File: config.mk
export PLATFORM = ihp-sg13g2
export DESIGN_NAME = ps2_frame_rx
export DESIGN_NICKNAME = d
export VERILOG_FILES = /design/src/rtl/ps2_frame_rx.sv
export SDC_FILE = /design/constraint.sdc
export NUM_CORES = 1
export LEC_CHECK = 0
export BUFFER_PORTS_ARGS = -buffer_cell sg13g2_buf_2
export CORE_UTILIZATION = 50
export DETAILED_ROUTE_END_ITERATION = 7
export PLACE_DENSITY = 0.75
export SYNTH_ARGS = -nofsm -noshare
export SYNTH_HDL_FRONTEND = slang
export SYNTH_SLANG_ARGS = --single-unit
File: constraint.sdc
create_clock -name clk -period 1.4 [get_ports clk]
set_input_delay 0.28 -clock clk [delete_from_list [all_inputs] [get_ports clk]]
set_output_delay 0.28 -clock clk [all_outputs]
set_load 0.05 [all_outputs]
File: src/rtl/ps2_frame_rx.sv
// PS/2 frame receiver: synchronises ps2_clk/ps2_data, deserialises 11-bit odd-parity frames
// and buffers good bytes; a byte is pushed 2 clk after the stop-bit fall is captured, and popped when hold is low.
module ps2_frame_rx #(
  parameter int FIFO_DEPTH     = 8,
  parameter int TIMEOUT_CYCLES = 50000
) (
  input  logic       clk,
  input  logic       rst,
  input  logic       ps2_clk,
  input  logic       ps2_data,
  input  logic       hold,
  output logic       ready,
  output logic [7:0] data_out,
  output logic       frame_err,
  output logic       overflow
);

  localparam int AW = $clog2(FIFO_DEPTH);
  localparam int TW = $clog2(TIMEOUT_CYCLES + 1);

  localparam logic [0:0] IDLE = 1'b0;
  localparam logic [0:0] RECV = 1'b1;

  localparam logic [AW:0]   PTR_ONE  = 1;
  localparam logic [TW-1:0] TCNT_ONE = 1;
  localparam logic [TW-1:0] TCNT_MAX = TW'(TIMEOUT_CYCLES);

  logic c0, c1, c2;
  logic d0, d1;
  logic fall;
  logic sample;

  always_ff @(posedge clk or posedge rst) begin
    if (rst) begin
      c0 <= 1'b1;
      c1 <= 1'b1;
      c2 <= 1'b1;
      d0 <= 1'b1;
      d1 <= 1'b1;
    end else begin
      c0 <= ps2_clk;
      c1 <= c0;
      c2 <= c1;
      d0 <= ps2_data;
      d1 <= d0;
    end
  end

  assign fall   = c2 & ~c1;
  assign sample = d1;

  logic [0:0]    state;
  logic [3:0]    bitcnt;
  logic [7:0]    shreg;
  logic          parity;
  logic [TW-1:0] tcnt;
  logic          err_req;

  logic [AW:0]   wr_ptr;
  logic [AW:0]   rd_ptr;
  logic [7:0]    mem [FIFO_DEPTH];
  logic          fifo_empty;
  logic          fifo_full;

  logic          stop_fall;
  logic          frame_good;
  logic          push;
  logic          drop;
  logic          stop_bad;
  logic          tmo;
  logic          pop;
  logic [2:0]    sh_idx;

  assign sh_idx     = 3'(bitcnt - 4'd1);
  assign stop_fall  = (state == RECV) && fall && (bitcnt == 4'd10);
  assign frame_good = (^shreg ^ parity) & sample;
  assign push       = stop_fall && frame_good && !fifo_full;
  assign drop       = stop_fall && frame_good && fifo_full;
  assign stop_bad   = stop_fall && !frame_good;
  assign tmo        = (state == RECV) && !fall && (tcnt == TCNT_MAX);

  // Flags come from registered pointers, so a same-cycle push/pop never sees the other's effect.
  assign fifo_empty = (wr_ptr == rd_ptr);
  assign fifo_full  = (wr_ptr[AW] != rd_ptr[AW]) && (wr_ptr[AW-1:0] == rd_ptr[AW-1:0]);
  assign pop        = !fifo_empty && !hold;

  always_ff @(posedge clk or posedge rst) begin
    if (rst) begin
      state     <= IDLE;
      bitcnt    <= 4'd0;
      shreg     <= 8'd0;
      parity    <= 1'b0;
      tcnt      <= '0;
      err_req   <= 1'b0;
      frame_err <= 1'b0;
    end else begin
      err_req   <= stop_bad | tmo;
      frame_err <= err_req;
      case (state)
        IDLE: begin
          tcnt   <= '0;
          bitcnt <= 4'd0;
          if (fall && !sample) begin
            state  <= RECV;
            bitcnt <= 4'd1;
          end
        end
        RECV: begin
          if (fall) begin
            tcnt <= '0;
            if (bitcnt <= 4'd8) begin
              shreg[sh_idx] <= sample;
            end else if (bitcnt == 4'd9) begin
              parity <= sample;
            end
            if (bitcnt == 4'd10) begin
              state  <= IDLE;
              bitcnt <= 4'd0;
            end else begin
              bitcnt <= bitcnt + 4'd1;
            end
          end else if (tmo) begin
            state  <= IDLE;
            bitcnt <= 4'd0;
            tcnt   <= '0;
          end else begin
            tcnt <= tcnt + TCNT_ONE;
          end
        end
        default: state <= IDLE;
      endcase
    end
  end

  always_ff @(posedge clk) begin
    if (push) begin
      mem[wr_ptr[AW-1:0]] <= shreg;
    end
  end

  always_ff @(posedge clk or posedge rst) begin
    if (rst) begin
      wr_ptr   <= '0;
      rd_ptr   <= '0;
      ready    <= 1'b0;
      data_out <= 8'd0;
      overflow <= 1'b0;
    end else begin
      if (push) begin
        wr_ptr <= wr_ptr + PTR_ONE;
      end
      if (pop) begin
        rd_ptr   <= rd_ptr + PTR_ONE;
        data_out <= mem[rd_ptr[AW-1:0]];
      end
      ready <= pop;
      if (drop) begin
        overflow <= 1'b1;
      end
    end
  end

endmodule

Yosys cells after proc, flatten, opt, wreduce, memory -nomap -nowiden
Memories as Yosys holds them, arrays and structs flattened. A register that Yosys moved wholly into a read port is not among the register bits.
Index checks and enable logic that the tools add are counted.

storage, ports and cells
  output and inout port bits = 11
  register bits = 47
  bits in writable memories = 64
  memories = 1
  logic and storage cells = 78
  input port bits = 5
  ROM bits = 0
  bits in latches = 0

memories
  name  depth  bits a word  read ports  clocked after memory_dff  wr ports  line  source
  mem   8      8            1           1                         1         61    logic [7:0] mem [FIFO_DEPTH];

cells by class
  div/mod/pow operators = 0
  magnitude comparators = 3
  reduce and logical (&&, ||, !) cells = 21
  muxes and demuxes = 18
  multiply operators = 0
  bitwise gates (word level) = 7
  equal/unequal tests = 7
  shift operators = 0
  add/subtract/negate cells = 5

operator list
  cell                                                                                 number
  16-bit two-way mux                                                                   2
  16-bit one-hot mux with 2 select lines                                               1
  16-bit by 1-bit adder with 16-bit output, second input constant                      1
  16-bit == test, second input constant                                                1
  4-bit by 1-bit adder with 4-bit output, second input constant                        3
  1-bit logical AND                                                                    12
  4-bit two-way mux                                                                    3
  8-bit bitwise mux                                                                    1
  4-bit == test, second input constant                                                 2
  1-bit two-way mux                                                                    8
  4-bit one-hot mux with 2 select lines                                                1
  8-bit parity                                                                         1
  1-bit logical NOT                                                                    6
  4-bit == test                                                                        1
  4-bit less-or-equal comparator, second input constant                                1
  3-bit by 4-bit less-than comparator with 1-bit output, second input constant         1
  4-bit AND reduction                                                                  1
  1-bit demux with 3-bit select                                                        1
  3-bit == test                                                                        1
  3-bit by 1-bit greater-or-equal comparator with 1-bit output, second input constant  1
  3-bit by 2-bit inequality test with 1-bit output, second input constant              1
  1-bit NOT                                                                            3
  3-bit AND reduction                                                                  1
  3-bit by 1-bit subtractor with 3-bit output, second input constant                   1
  5 further kinds                                                                      6

Logic depth before layout (Yosys ltp)
  depth after elaboration = 8
  mapped depth = 9
  gate-level depth less buffers = 6

Least setup slack after synthesis
OpenSTA, ideal clock, no wires.

  path type = reg2reg
  start = register shreg[7]
  end = memory mem[3][0]
  arrival time = 1.296 ns
  data required time = 1.282 ns
  clock period less this slack = 1.414 ns
  setup time = 0.118 ns
  buffers on the path = 3
  cell stages (with the launch flop) = 10
  setup slack = -0.014 ns
  path through = dfrbpq_1 buf_4 xnor2_1 xnor2_1 xnor2_1 mux2_2 buf_8 or4_1 buf_8 mux2_1

on the way
  longest elaborated chain between the ends = 7

RTL lines
  item                                     line  source
  start: declaration                       54    logic [7:0] shreg;
  start signal: indexed assignment         112   shreg[sh_idx] <= sample;
  8-bit parity                             76    assign frame_good = (^shreg ^ parity) & sample;
  1-bit XOR                                76
  1-bit bitwise AND                        76
  1-bit logical AND (2 in a row)           77    assign push = stop_fall && frame_good && !fifo_full;
  1-bit two-way mux                        136   if (push) begin
  1-bit two-way mux (not written as such)  137   mem[wr_ptr[AW-1:0]] <= shreg;
  end: declaration                         61

Every way passes these cells.

Worst setup path in the final report
  start = register parity
  end = memory mem[6][3]

on the way
  longest elaborated chain between the ends = 6

RTL lines
  item                                     line  source
  start: declaration                       55    logic parity;
  start signal: assignment                 114   parity <= sample;
  1-bit XOR                                76
  1-bit bitwise AND                        76
  1-bit logical AND (2 in a row)           77
  1-bit two-way mux                        136
  1-bit two-way mux (not written as such)  137

Every way passes these cells.

==> results_dict.tcl <==
set metrics [dict create \
    syn-instance-count 439 \
    r2r_end "mem[6][3]" \
    ios 16 \
    drt.antenna.violating_nets 0 \
    slowest_delay_ns 0.25 \
    tap_cells 0 \
    synth_top_area_frac 0.570 \
    status "complete, but fails checks" \
    ys_seq_area_frac 0.570 \
    worstPathArrival_ns 1.70 \
    yosys-top-cells-count "dfrbpq_1, mux2_1, nor2_1" \
    num_antenna_cells 0 \
    synth_comb_area_leader "multiplexers" \
    clk-insertion-delay-late_ns 0.37 \
    cap_viol_max_count 0 \
    antenna_found_initial 0 \
    cts_sinks 119 \
    ys_ff_latch 119 \
    skew_ns 0.0122 \
    synthXorXnorAreaFrac 0.0496 \
    fmax_ghz 0.684 \
    wl_um 15300 \
    rrSetupSlack_ns -0.06 \
    worst_ep_required_time_ns 1.64 \
    die_y_um 178 \
    min_path_cells 2 \
    area_growth_pct 23.7 \
    ctsLongestPathBuffers 3 \
    rsz0062_at_grt "yes" \
    cellPowerDensity_mw_per_mm2 811 \
    wl_metal3_um 6520 \
    ir_drop_uv 15300 \
    wl_metal4_um 189 \
    violations "fanout limit, setup timing" \
    initial_utilization 0.513 \
    period_share 1.04 \
    core_mm2 0.0199 \
    path_buf_inv 2 \
    syn_area_mm2 0.0102 \
    reg2reg_from "parity" \
    metal2_length_um 8590 \
    setup_viol_count_final 41 \
    yosys.cell_types.count 35 \
    synth_mux_area_frac 0.179 \
    cp_max_fo 8 \
    p_leak_nw 553 \
    slew_headroom 0.905 \
    grt_pass1_vias 3925 \
    cts_hold_buf 0 \
    min_path_type "in -> reg" \
    port_buffers 15 \
    finalHoldViolCount 0 \
    yosys.area.top_type "dfrbpq_1" \
    clk_pin_slew_ns 0.02 \
    setup_tns_ns -1.44 \
    synth-compound-area-share 0.0335 \
    root_buffer "buf_8" \
    path_cells "xnor2_1 > xnor2_1 > xnor2_1 > mux2_2 > buf_2 > nor4_2 > buf_8 > mux2_1" \
    viasPerCell 5.79 \
    fillers 922 \
    cts_htree_levels 5 \
    drt-pass1-iter-count 4 \
    die_x_um 178 \
    nets 618 \
    yosys.area_share.simple 0.104 \
    num_rows 37 \
    grt_pass1_wl_um 25400 \
    end_kind "register" \
    critPathLaunchType "register" \
    worstHoldEndpoint "c0" \
    crit_slowest_cell "mux2_2" \
    overflow 0 \
    synth_ff_type "dfrbpq_1" \
    grt_start_max_net_pins 17 \
    place_ws_ns -0.0896 \
    avgSynthCellArea_um2 23.3 \
    fin_crit_ns 1.46 \
    dpl.hpwl_um 10900 \
    r2r_cells 8 \
    path_delay_family "multiplexers" \
    post-synth-top-count-cell "dfrbpq_1" \
    hp-start "ps2_clk" \
    numCtsBuffers 49 \
    drt-initial-drc-count 171 \
    worst_pin_slew_ns 0.238 \
    synth_warnings 1 \
    cts_tree "built" \
    dieArea_mm2 0.0317 \
    drive_above_1_share 0.158 \
    gp_congestion 0.459 \
    fin_ws_ns -0.0630 \
    drv_fanout 1 \
    ys_top_cells_by_area "dfrbpq_1, mux2_1, mux4_1" \
    grt_use_total 0.0696 \
    post-route-drc-count 0 \
    critical_path.most_common_cell "xnor2_1" \
    vias 3592 \
    worst-setup-path-type "reg -> reg" \
    wl_per_cell_um 24.7 \
    drv_slew 0 \
]
## how the worst max path moves through the flow
stage	endpoint	from	slack [ns]	cells past startpoint
5_1_grt	mem[6][7]	c1	-0.15	8
4_1_cts	mem[4][0]	c1	-0.04	8
2_1_floorplan	mem[3][0]	shreg[7]	0.004	9
6_report	mem[6][3]	parity	-0.06	8
3_5_place_dp	mem[4][2]	c1	-0.09	8
3_3_place_gp	mem[0][0]	c2	-0.01	6
## per-layer routing
metal | vias up | part of all wire | GRT usage
Metal2 | 1624 | 0.56 | 0.178
Metal1 | 1937 | - | -
Metal4 | 0 | 0.012 | 0
Metal5 | - | 0 | 0
Metal3 | 31 | 0.43 | 0.107
## state kept, by name (all words and copies together), names as in the netlist
name       flops
bitcnt         4
c2             1
err_req        1
c1             1
d0             1
parity         1
c0             1
frame_err      1
ready          1
d1             1
data_out       8
rd_ptr         4
shreg          8
state          1
overflow       1
wr_ptr         4
tcnt          16
mem           64
## cell families after synthesis
family,after synthesis
buffers and inverters,54
and+or+nand+nor,111
DFF,119
xor gates and xnor gates,35
other,1
muxes,83
AOI/OAI and AO/OA,36
## per-stage QoR
step | hold WS, ns | cells | power, mW | utilization | instance area [um^2]
after floorplan | 0.184 | 502 | 5.49 | - | 10700
after global placement | 0.186 | 553 | 5.58 | 0.551 | 11000
after detailed placement | 0.188 | 553 | 5.60 | 0.551 | 11000
after CTS | 0.00296 | 616 | 10.3 | 0.632 | 12600
after global routing | 0.00244 | 620 | 10.6 | 0.635 | 12700
final | 0.0277 | 620 | 10.3 | 0.635 | 12700
## cells in the final DEF, fill, tap and decap left out, types with 10 or more instances in the layout
| cell | synthesis | final |
|---|---|---|
| dfrbpq_1 | 119 | 119 |
| mux2_1 | 66 | 66 |
| tiehi | 1 | 64 |
| buf_1 | 12 | 63 |
| buf_8 | 8 | 45 |
| nor2_1 | 39 | 39 |
| a21oi_1 | 23 | 23 |
| xnor2_1 | 22 | 22 |
| inv_1 | 14 | 22 |
| buf_2 | 3 | 20 |
| mux4_1 | 16 | 16 |
| buf_16 | 1 | 16 |
| xor2_1 | 13 | 13 |
| nand3_1 | 10 | 10 |
## layout make-up
cell class	instances	area [um^2]	share of cell area
Clock buffer	49	1500	0.119
Clock inverter	9	49.0	0.00387
Inverter	15	85.3	0.00673
Multi-Input combinational cell	265	3750	0.296
Sequential cell	119	5830	0.460
Tie cell	64	464	0.0367
Timing Repair Buffer	99	980	0.0774
## power by group
group | internal, mW | switching, mW
sequential | 4.78 | 0.0529
clock | 3.40 | 1.31
combinational | 0.334 | 0.401
total | 8.51 | 1.76
## timing repair
| action | 4_1_cts | 5_1_grt |
|---|---|---|
| pin swaps | 2 | 3 |
| setup buffers | 5 | 4 |
| hold endpoints to repair | 0 | 0 |
| gates resized for setup | 2 | 5 |
| endpoints found under the setup margin | 60 | 72 |
| cloned | 0 | 0 |
No activity file was read; power rests on OpenSTA's default activity.
